**src/rtl/im_loader_pkg.sv**
```systemverilog
// Shared constants for the instruction-memory loader: IM geometry
// (also used by IM and MIPSPC) and the loader state encoding.
package im_loader_pkg;

    localparam int IM_ADDR_W_m1 = 7;   // 256-entry IM
    localparam int IM_DATA_W_m1 = 7;   // 8-bit instructions

    localparam logic [2:0] ST_IDLE = 3'd0;
    localparam logic [2:0] ST_LEN  = 3'd1;
    localparam logic [2:0] ST_DATA = 3'd2;
    localparam logic [2:0] ST_CSUM = 3'd3;
    localparam logic [2:0] ST_DONE = 3'd4;
    localparam logic [2:0] ST_ERR  = 3'd5;

    typedef enum logic [2:0] {
        IDLE = ST_IDLE,
        LEN  = ST_LEN,
        DATA = ST_DATA,
        CSUM = ST_CSUM,
        DONE = ST_DONE,
        ERR  = ST_ERR
    } loadState_t;

    // States from which a new load may be launched.
    function automatic logic canStart(loadState_t s);
        return (s == IDLE) || (s == DONE) || (s == ERR);
    endfunction

endpackage

```
**src/rtl/im_loader_csum.sv**
```systemverilog
// 8-bit running-sum accumulator. The zero flag reports whether the
// candidate checksum byte would bring the accumulated sum to 0 mod 256.
module im_loader_csum (
    input  logic       clk,
    input  logic       rst,
    input  logic       clr,
    input  logic       addEn,
    input  logic [7:0] addByte,
    input  logic [7:0] chkByte,
    output logic [7:0] sum,
    output logic       zero
);

    logic [7:0] total;

    // Accumulate payload bytes; clear at the start of every frame.
    always_ff @(posedge clk) begin
        if (rst || clr) sum <= 8'd0;
        else if (addEn) sum <= sum + addByte;
    end

    // Combinational check of sum + checksum byte, wrapping at 8 bits.
    always_comb begin
        total = sum + chkByte;
        zero  = (total == 8'd0);
    end

endmodule

```
**src/rtl/im_loader.sv**
```systemverilog
// Instruction-memory loader: takes a LEN/payload/CSUM frame from a byte
// stream, writes the payload into IM from address 0, holds the core during
// the transfer and releases it with a PC-restart pulse on a good checksum.
module im_loader
    import im_loader_pkg::*;
#(
    parameter int IM_ADDR_W_m1 = im_loader_pkg::IM_ADDR_W_m1,
    parameter int IM_DATA_W_m1 = im_loader_pkg::IM_DATA_W_m1
) (
    input  logic                  clk,
    input  logic                  rst,
    input  logic                  start,
    input  logic                  byte_valid,
    input  logic [7:0]            byte_data,
    output logic                  byte_ready,
    output logic                  im_we,
    output logic [IM_ADDR_W_m1:0] im_waddr,
    output logic [IM_DATA_W_m1:0] im_wdata,
    output logic                  cpu_hold,
    output logic                  pc_restart,
    output logic                  done,
    output logic                  err
);

    loadState_t            state;
    logic [7:0]            count;
    logic [IM_ADDR_W_m1:0] addr;
    logic                  xfer;
    logic                  launch;
    logic                  sumAdd;
    logic [7:0]            sum;
    logic                  sumZero;

    assign xfer   = byte_valid && byte_ready;
    assign launch = start && canStart(state);
    assign sumAdd = xfer && (state == DATA);

    im_loader_csum uCsum (
        .clk     (clk),
        .rst     (rst),
        .clr     (launch),
        .addEn   (sumAdd),
        .addByte (byte_data),
        .chkByte (byte_data),
        .sum     (sum),
        .zero    (sumZero)
    );

    // Frame FSM with registered handshake, IM write port and core control.
    always_ff @(posedge clk) begin
        if (rst) begin
            state      <= IDLE;
            count      <= 8'd0;
            addr       <= '0;
            byte_ready <= 1'b0;
            im_we      <= 1'b0;
            im_waddr   <= '0;
            im_wdata   <= '0;
            cpu_hold   <= 1'b0;
            pc_restart <= 1'b0;
            done       <= 1'b0;
            err        <= 1'b0;
        end else begin
            im_we      <= 1'b0;
            pc_restart <= 1'b0;
            case (state)
                IDLE, DONE, ERR: begin
                    if (start) begin
                        state      <= LEN;
                        byte_ready <= 1'b1;
                        cpu_hold   <= 1'b1;
                        done       <= 1'b0;
                        err        <= 1'b0;
                        addr       <= '0;
                    end
                end
                LEN: begin
                    if (xfer) begin
                        count <= byte_data;
                        state <= DATA;
                    end
                end
                DATA: begin
                    if (xfer) begin
                        im_we    <= 1'b1;
                        im_waddr <= addr;
                        im_wdata <= byte_data[IM_DATA_W_m1:0];
                        // May wrap to 0 after the 256th byte; never written again.
                        addr     <= addr + 1'b1;
                        if (count == 8'd0) state <= CSUM;
                        else count <= count - 8'd1;
                    end
                end
                CSUM: begin
                    if (xfer) begin
                        byte_ready <= 1'b0;
                        if (sumZero) begin
                            state      <= DONE;
                            done       <= 1'b1;
                            cpu_hold   <= 1'b0;
                            pc_restart <= 1'b1;
                        end else begin
                            // Core stays held until a later load succeeds.
                            state <= ERR;
                            err   <= 1'b1;
                        end
                    end
                end
                default: begin
                    state      <= IDLE;
                    byte_ready <= 1'b0;
                end
            endcase
        end
    end

endmodule

```
**config.mk**
```make
export PLATFORM = ihp-sg13g2
export DESIGN_NAME = im_loader
export DESIGN_NICKNAME = d
export VERILOG_FILES = /design/src/rtl/im_loader_pkg.sv /design/src/rtl/im_loader_csum.sv /design/src/rtl/im_loader.sv
export SDC_FILE = /design/constraint.sdc
export NUM_CORES = 1
export LEC_CHECK = 0
export ABC_AREA = 1
export BUFFER_PORTS_ARGS = -buffer_cell sg13g2_buf_4
export CAP_MARGIN = 15
export CORE_ASPECT_RATIO = 0.75
export CORE_UTILIZATION = 36
export CTS_CLUSTER_DIAMETER = 150
export CTS_CLUSTER_SIZE = 8
export DETAILED_ROUTE_END_ITERATION = 10
export GPL_ROUTABILITY_DRIVEN = 0
export GPL_TIMING_DRIVEN = 0
export HOLD_SLACK_MARGIN = 0.1
export PLACE_DENSITY = 0.53
export SETUP_SLACK_MARGIN = 0.2
export SYNTH_ARGS = -nofsm -noshare
export SYNTH_HDL_FRONTEND = slang
export SYNTH_SLANG_ARGS = --single-unit
```
**constraint.sdc**
```tcl
create_clock -name clk -period 3.6 [get_ports clk]
set_input_delay 0.72 -clock clk [delete_from_list [all_inputs] [get_ports clk]]
set_output_delay 0.72 -clock clk [all_outputs]
set_load 0.02 [all_outputs]
```
==> results of run 1 <==
## logic make-up (layout without fill, tap and decap cells)
logic type                count (synthesis)  in the layout
AOI/OAI and AO/OA                        91             91
xor gates and xnor gates                 15             15
buffers and inverters                    53            114
DFF                                      49             49
other                                     1             49
and+or+nand+nor                          89             89
## per-layer routing
layer	share of wire [%]	vias to the layer above	GRT usage [%]
Metal5	0	-	0
Metal4	0.81	0	0
Metal3	49	14	10.1
Metal2	50	882	12.5
Metal1	-	1171	-
## final cells by class
type,instances,share of cell area (%)
clock inverters,7,0.685
multi-input cells,195,31.7
inverters,44,4.37
tie cells,49,6.39
plain buffers,9,1.17
clock buffers,9,2.35
repair buffers,45,10.2
flip-flops and latches,49,43.2
## per-stage QoR
stage               worst slack (ns)  util (%)  hold slack (ns)
global route                    1.49      45.9            0.314
finish                          1.65      45.9            0.300
CTS                             1.68      45.9            0.299
detailed placement              1.43      44.5            0.286
global placement                1.44      43.8            0.279
floorplan                       1.76         -            0.264
## path summary, 6_finish.rpt
kind / cells past startpoint / slack (ns) / end / startpoint
hold / removal: 2 / 0.30 / addr[1] / addr[1]
hold reg to reg: 2 / 0.30 / addr[1] / addr[1]
setup / recovery: 19 / 1.65 / done / byte_data[0]
setup reg to reg: 10 / 1.87 / im_waddr[6] / state[1]
## cells in the mapped netlist, types with 2 or more instances
cell      number  area, um^2
inv_1         42         229
nor2_1        26         189
o21ai_1       40         363
nor2b_1        2        18.1
buf_1          9        65.3
xnor2_1        5        72.6
nand3_1        3        27.2
xor2_1        10         145
nand2_2        3        32.7
inv_2          2        14.5
a21oi_1       49         445
dfrbpq_1      49        2400
nand2_1       39         283
nand2b_1       2        18.1
nor3_2         2        32.7
nor2_2         3        32.7
nor3_1         9        81.6
## flip-flops by register name (all words and copies together), names as in the netlist
register    count
im_wdata        8
count           8
pc_restart      1
byte_ready      1
state           3
im_waddr        8
err             1
done            1
addr            8
cpu_hold        1
im_we           1
uCsum.sum       8
## cell usage in the layout, fill, tap and decap left out
| cell type | n |
|---|---|
| nor2b_1 | 2 |
| dfrbpq_1 | 49 |
| nand2b_1 | 2 |
| inv_1 | 49 |
| nor3_2 | 2 |
| nand2_2 | 3 |
| tiehi | 49 |
| inv_2 | 2 |
| a22oi_1 | 1 |
| buf_4 | 42 |
| a21o_1 | 1 |
| nor3_1 | 9 |
| nand3_1 | 3 |
| xor2_1 | 10 |
| nor2_1 | 26 |
| o21ai_1 | 40 |
| xnor2_1 | 5 |
| nand2_1 | 39 |
| buf_1 | 21 |
| a21oi_1 | 49 |
| nor2_2 | 3 |
## where the power goes
group / total (W) / switching, W / internal [W]
combinational: 0.000234 / 0.000152 / 0.0000825
clock: 0.000226 / 0.000128 / 0.0000981
sequential: 0.000811 / 0.0000184 / 0.000793
## critical path, stage by stage
cell,delay [ns]
buf_4,0.08
nand2_2,0.06
o21ai_1,0.16
nand2_1,0.08
nand2_1,0.07
nand2_1,0.07
nand2_1,0.08
nand2_1,0.06
nand2_1,0.06
nand2_1,0.05
nand2_1,0.06
nand2_1,0.07
nand2_1,0.04
nand2_1,0.05
nand2_1,0.06
nand2_2,0.08
nand2_1,0.07
nand2_1,0.08
a21oi_1,0.07
==> impl_metrics.ini, run 1 <==
[drt]
postRouteWirelength_um = 8380
wl_metal4_um = 68
drt.antenna.violating_nets = 0
route.vias.total = 2067
metal3_wirelength_um = 4140
metal2_routed_length_um = 4170
first_iter_violations = 51
vias_per_cell = 5.08
drcViolationCount = 0
drt_pre_antenna_iters = 4
wl_per_cell_um = 20.6

[placed_design]
placedCellCount = 391
io_buffer_count = 33
place.detailed.hpwl_um = 6640
placement.cell_area_um2 = 5390

[synth]
synth-compound-area-share_pct = 18.5
synthesis.area_um2 = 4480
yosys.area_share.simple_pct = 16.0
combinational_family_with_the_most_area_after_synthesis = compound AO/OA/AOI/OAI gates
synth_xor_xnor_area_share_pct = 4.86
yosys-mux-area-fraction_pct = 0
synthCells = 298
synth.ff_latch_count = 49
ys_dominant_reg_cell = dfrbpq_1
ys_types = 20
synth.yosys.warnings = 1
synthesis.area_per_instance_um2 = 15.0
sequential_share_of_the_synthesized_area_pct = 53.6

[cells_and_area]
multiInputGateArea_um2 = 1760
diodes = 0
finish.cell_count_without_fillers = 407
syn_to_final_growth_pct = 24.2
layout-drive-gt1-share_pct = 12.8
regArea_um2 = 2400
stdcell_area_um2 = 5560
finish.net_count = 414
fillers = 761

[clock_network]
htree_levels = 3
cts_resized = 0
post_cts.repair.setup_buffers = 0
cts_made_buffers = 9
tritoncts = built
cts_hold_buffers = 0
cts.root.buffer_cell = buf_4
number_of_buffers_on_the_longest_clock_path = 2
insertion_delay_ns = 0.24
clock_sink_count = 49
cts.reportedPaths.clkPinSlew_ns = 0.05

[timing]
final_hold_viol_count = 0
fanout_violations = 0
maxSlewViolCount = 0
relSlewSlack_pct = 90.3
final.setup.tns_ns = 0
rsz_0062_raised_after_global_routing = false
worst_clock_skew_ns = 0.00703
setup_viol = 0
post-route-period-util_pct = 54.3
max_freq_mhz = 512
least_margin_pin_slew_ns = 0.242
post-route-min-period_ns = 1.95

[global_routing]
first_global_vias = 2173
antenna_found_initial = 0
global_route_usage_sum_pct = 5.60
grt_overflow_total = 0
grt_pass1_wl_um = 13400
pin_count_of_the_biggest_net_entering_global_routing = 9

[pwr]
totalPowerFinal_w = 0.00127
worst_ir_drop_vdd_mv = 1.74
power-per-cell-area_nw_per_um2 = 229
power_leakage_nw = 427

[floorplanning]
initial_standard_cell_utilization_of_the_core_pct = 37.0
core-area_um2 = 12100
rows = 25
die_w_um = 164
die_height_um = 132
pin_count = 34
taps = 0
fp.dieArea_um2 = 21600

[worst_hold_path]
worst_hold_path_type = reg -> reg

[worst_setup_path]
cp_max_fo = 4
timing_worst_setup_path_type = in -> reg
end_kind = flop
worst_setup_path_start_kind = input pin
timing.critical_path.required_ns = 3.70
cp.arrival_ns = 2.06

[flow_run]
max_cap_viol_count = 0

[run_status]
result_of_the_run = completed
Note: power is estimated with default switching activity, not from simulation.
==> run 2, diff against run 1 <==
Settings changed: ABC_AREA 1 to 0, PLACE_DENSITY 0.53 to 0.52.
Clock period 3.6 ns to 1.93 ns, I/O delays scaled along.
==> impl_metrics.ini, run 2 <==
[drt]
drt_pre_antenna_iters = 4
wl_per_cell_um = 23.3
wl_metal4_um = 77
first_iter_violations = 186
vias_per_cell = 5.44
drt.antenna.violating_nets = 0
metal3_wirelength_um = 5760
drcViolationCount = 0
route.vias.total = 2809
postRouteWirelength_um = 12000
metal2_routed_length_um = 6200

[timing]
worst_clock_skew_ns = 0.00334
relSlewSlack_pct = 86.9
maxSlewViolCount = 0
post-route-min-period_ns = 1.67
fanout_violations = 0
least_margin_pin_slew_ns = 0.328
final.setup.tns_ns = 0
max_freq_mhz = 597
setup_viol = 0
whs_ns = 0.301
rsz_0062_raised_after_global_routing = true
post-route-period-util_pct = 86.7
final_hold_viol_count = 0

[global_routing]
pin_count_of_the_biggest_net_entering_global_routing = 9
global_route_usage_sum_pct = 6.53
antenna_found_initial = 0
grt_pass1_wl_um = 18800
first_global_vias = 2920
grt_overflow_total = 0

[worst_setup_path]
worst_setup_path_start_kind = input pin
end_kind = flop
cp_max_fo = 6
rr_worst_depth = 11
timing.critical_path.required_ns = 1.98
timing_worst_setup_path_type = in -> reg
cp.arrival_ns = 1.72

[flow_run]
max_cap_viol_count = 0

[floorplanning]
fp.dieArea_um2 = 25400
die_w_um = 178
die_height_um = 143
pin_count = 34
rows = 28
taps = 0
core-area_um2 = 15100
initial_standard_cell_utilization_of_the_core_pct = 36.7

[worst_hold_path]
worst_hold_path_type = reg -> reg
min_delay_path_depth = 2

[clock_network]
number_of_buffers_on_the_longest_clock_path = 2
cts_hold_buffers = 0
htree_levels = 3
tritoncts = built
cts.root.buffer_cell = buf_8
insertion_delay_ns = 0.17
clock_sink_count = 49
cts_made_buffers = 9
cts.reportedPaths.clkPinSlew_ns = 0.03

[cells_and_area]
regArea_um2 = 2410
syn_to_final_growth_pct = 28.6
layout-drive-gt1-share_pct = 14.7
finish.net_count = 523
diodes = 0
finish.cell_count_without_fillers = 516
fillers = 950
layout.cells.most_common_list = nand2_1, buf_1, tiehi, dfrbpq_1, nor2_1
mostFrequentLayoutCell = nand2_1
multiInputGateArea_um2 = 2860

[synth]
ys_dominant_reg_cell = dfrbpq_1
synthCells = 375
synth_area_leader_cell = dfrbpq_1
synthesis.area_per_instance_um2 = 14.8
netlist_top_cells_area = dfrbpq_1, nand2_1, a21oi_1, nor2_1, o21ai_1
sequential_share_of_the_synthesized_area_pct = 43.2
synthesis.area_um2 = 5550
synth.yosys.warnings = 1
post-synth-top-count-cell = nand2_1
synth.ff_latch_count = 49
ys_types = 31
synth_common_cells = nand2_1, dfrbpq_1, nor2_1, a21oi_1, o21ai_1
synthDominantCellAreaShare_pct = 43.2

[pwr]
worst_ir_drop_vdd_mv = 2.89
totalPowerFinal_w = 0.00218
power-per-cell-area_nw_per_um2 = 306
power_leakage_nw = 530

[placed_design]
place.detailed.hpwl_um = 9270
placedCellCount = 474
io_buffer_count = 29

[run_status]
result_of_the_run = completed
[run 2: area by class of cell]
class | count | share of cell area [%]
inverter | 11 | 0.838
clock inverter | 7 | 0.534
timing repair buffer | 77 | 12.9
buffer | 24 | 3.91
multi-input combinational | 290 | 40.1
clock buffer | 9 | 2.97
tie | 49 | 4.98
sequential | 49 | 33.7
[run 2: power breakdown]
group	internal [W]	total (W)	switching (W)
logic	0.0000677	0.000161	0.0000931
registers	0.00139	0.00139	0.00000653
clock network	0.000355	0.000630	0.000275
[run 2: kinds of logic (layout without fill, tap and decap cells)]
logic type,count (synthesis),in the layout,synth area share (%)
other,1,49,0.131
XOR/XNOR,25,25,6.53
multiplexers,6,6,1.96
AO/OA/AOI/OAI,84,84,15.4
buffers and inverters,35,128,5.98
AND/OR/NAND/NOR,175,175,26.8
flip-flops,49,49,43.2
[run 2: through the flow]
step	cell area, um^2	utilization (%)	setup WS (ns)
final	7140	47.2	0.256
after global routing	7140	47.2	0.118
after detailed placement	6480	42.8	-0.211
after global placement	6320	41.8	-0.0000117
after floorplan	5900	-	0.295
after CTS	6800	44.9	0.167
[run 2: worst paths after layout]
| kind | start | end | slack (ns) |
|---|---|---|---|
| worst max-delay path | byte_data[0] | pc_restart | 0.26 |
| worst min-delay path | im_waddr[4] | im_waddr[4] | 0.30 |
| worst max register to register | uCsum.sum[1] | pc_restart | 0.29 |
| worst min register to register | im_waddr[4] | im_waddr[4] | 0.30 |
[run 2: routing by layer]
| metal | part of all wire, % | vias to the layer above | track usage, % |
|---|---|---|---|
| Metal1 | - | 1538 | - |
| Metal2 | 51 | 1245 | 15.0 |
| Metal3 | 48 | 24 | 11.4 |
| Metal4 | 0.64 | 2 | 0 |
| Metal5 | 0.066 | - | 0 |
[run 2: what timing repair did]
action,CTS,global route
gates resized for setup,5,32
setup endpoints to repair,9,29
pin swaps,4,23
setup buffers,5,21
[run 2: worst max-delay path: stages]
cell and delay [ns]:
buf_16 0.05, nand3_1 0.11, a221oi_1 0.17, buf_4 0.13, buf_8 0.07, buf_1 0.08, buf_1 0.10, a21oi_1 0.09
xor2_1 0.11, a21oi_2 0.11, nor4_2 0.17, nor2b_2 0.14
==> run 3, diff against run 2 <==
Settings changed: CELL_PAD_IN_SITES_DETAIL_PLACEMENT from default to 0, CELL_PAD_IN_SITES_GLOBAL_PLACEMENT from default to 1, PLACE_DENSITY 0.52 to 0.63, SLEW_MARGIN from default to 20.
==> impl_metrics.ini, run 3 (synthesis results as in run 2) <==
[pwr]
p_sw_share_pct = 17.5
power_leakage_nw = 533
worst_ir_drop_vdd_mv = 3.43
netSwitchingPower_w = 0.000384
cellInternalPower_w = 0.00181
power-per-cell-area_nw_per_um2 = 306
sequentialPowerShare_pct = 63.4
p_comb_share_pct = 7.4
p_clk_share_pct = 29.1
totalPowerFinal_w = 0.00220

[cells_and_area]
finish.net_count = 529
finish.cell_count_without_fillers = 522
fillers = 931
layout.cells.most_common_list = buf_1, nand2_1, tiehi, dfrbpq_1, nor2_1
diodes = 0
mostFrequentLayoutCell = buf_1
layout-drive-gt1-share_pct = 14.2
syn_to_final_growth_pct = 29.2
final_core_util_pct = 47.4

[clock_network]
cts.reportedPaths.clkPinSlew_ns = 0.03
htree_levels = 3
cts.root.buffer_cell = buf_8
clock_sink_count = 49
insertion_delay_ns = 0.18
tritoncts = built
cts_made_buffers = 9
number_of_buffers_on_the_longest_clock_path = 2

[drt]
drt.antenna.violating_nets = 0
vias_per_cell = 5.41
postRouteWirelength_um = 11900
wl_per_cell_um = 22.8
drt_pre_antenna_iters = 4
first_iter_violations = 126
route.vias.total = 2822
drcViolationCount = 0

[worst_setup_path]
timing.critical_path.required_ns = 1.99
timing_worst_setup_path_type = in -> reg
end_kind = flop
worst_setup_path_start_kind = input pin
cp.arrival_ns = 1.70
cp_max_fo = 7

[global_routing]
first_global_vias = 2864
grt_overflow_total = 0
global_route_usage_sum_pct = 6.55
grt_pass1_wl_um = 18700
pin_count_of_the_biggest_net_entering_global_routing = 9
antenna_found_initial = 0

[timing]
relSlewSlack_pct = 89.6
fanout_violations = 0
final.setup.tns_ns = 0
least_margin_pin_slew_ns = 0.261
max_freq_mhz = 610
post-route-min-period_ns = 1.64
final.setup.worst_slack_ns = 0.291
post-route-period-util_pct = 84.9
setup_viol = 0
rsz_0062_raised_after_global_routing = true
final_hold_viol_count = 0
maxSlewViolCount = 0
worst_clock_skew_ns = 0.00283

[floorplanning]
pin_count = 34
rows = 28
core-area_um2 = 15100
fp.dieArea_um2 = 25400
die_w_um = 178
taps = 0
die_height_um = 143
initial_standard_cell_utilization_of_the_core_pct = 36.7

[flow_run]
max_cap_viol_count = 0

[placed_design]
place.detailed.hpwl_um = 9150
placedCellCount = 474
io_buffer_count = 29
dp_slack_ns = -0.182

[run_status]
result_of_the_run = completed

[worst_hold_path]
worst_hold_path_type = reg -> reg
## run 3: cell types whose count changed in the layout (fill, tap and decap cells not counted), sizes merged
cell  before  now
buf      110  116
## run 3: per-stage QoR
step	hold slack [ns]	cell area [um^2]
global route	0.322	7180
CTS	0.303	6800
detailed placement	0.295	6480
global placement	0.291	6320
floorplan	0.274	5900
finish	0.300	7180
## run 3: power groups by stage
| stage | logic [W] | registers (W) | clock network, W |
|---|---|---|---|
| after floorplan | 0.0000894 | 0.00141 | 0 |
| after global placement | 0.000134 | 0.00141 | 0 |
| after detailed placement | 0.000142 | 0.00141 | 0 |
| after CTS | 0.000145 | 0.00139 | 0.000657 |
| after global routing | 0.000183 | 0.00139 | 0.000702 |
| final | 0.000164 | 0.00139 | 0.000640 |
## run 3: routing by layer
| layer | routed length, um | part of all wire (%) | vias to the layer above | track usage (%) |
|---|---|---|---|---|
| Metal1 | - | - | 1545 | - |
| Metal2 | 5860 | 49 | 1265 | 14.4 |
| Metal3 | 5950 | 50 | 12 | 11.9 |
| Metal4 | 67 | 0.56 | 0 | 0.0904 |
| Metal5 | 0 | 0 | - | 0 |
## run 3: final cells by class
| type | instances | area [um^2] | share of cell area [%] |
|---|---|---|---|
| flip-flops and latches | 49 | 2410 | 33.5 |
| repair buffers | 83 | 980 | 13.7 |
| tie cells | 49 | 356 | 4.95 |
| clock inverters | 7 | 38.1 | 0.531 |
| clock buffers | 9 | 212 | 2.96 |
| plain buffers | 24 | 278 | 3.87 |
| inverters | 11 | 61.7 | 0.859 |
| multi-input cells | 290 | 2840 | 39.6 |
## run 3: worst paths after layout
path | start | to | slack, ns | cells after the start
setup / recovery | byte_data[0] | cpu_hold | 0.29 | 13
hold / removal | im_waddr[3] | im_waddr[3] | 0.30 | 2
setup reg to reg | uCsum.sum[4] | cpu_hold | 0.30 | 11
hold reg to reg | im_waddr[3] | im_waddr[3] | 0.30 | 2
## run 3: worst max-delay path, stage by stage
cell,delay (ns)
buf_16,0.06
a221oi_1,0.18
a221oi_1,0.08
buf_4,0.10
buf_8,0.08
o21ai_1,0.09
buf_4,0.13
a21o_2,0.08
nand4_1,0.09
buf_4,0.11
nor4_2,0.17
buf_1,0.11
nor3_1,0.04
## run 3: what timing repair did
| action | in CTS | in global routing |
|---|---|---|
| setup buffers | 5 | 27 |
| hold buffers | 0 | 0 |
| resized for setup | 6 | 28 |
| pin swaps | 2 | 16 |
| endpoints found under the setup margin | 8 | 21 |
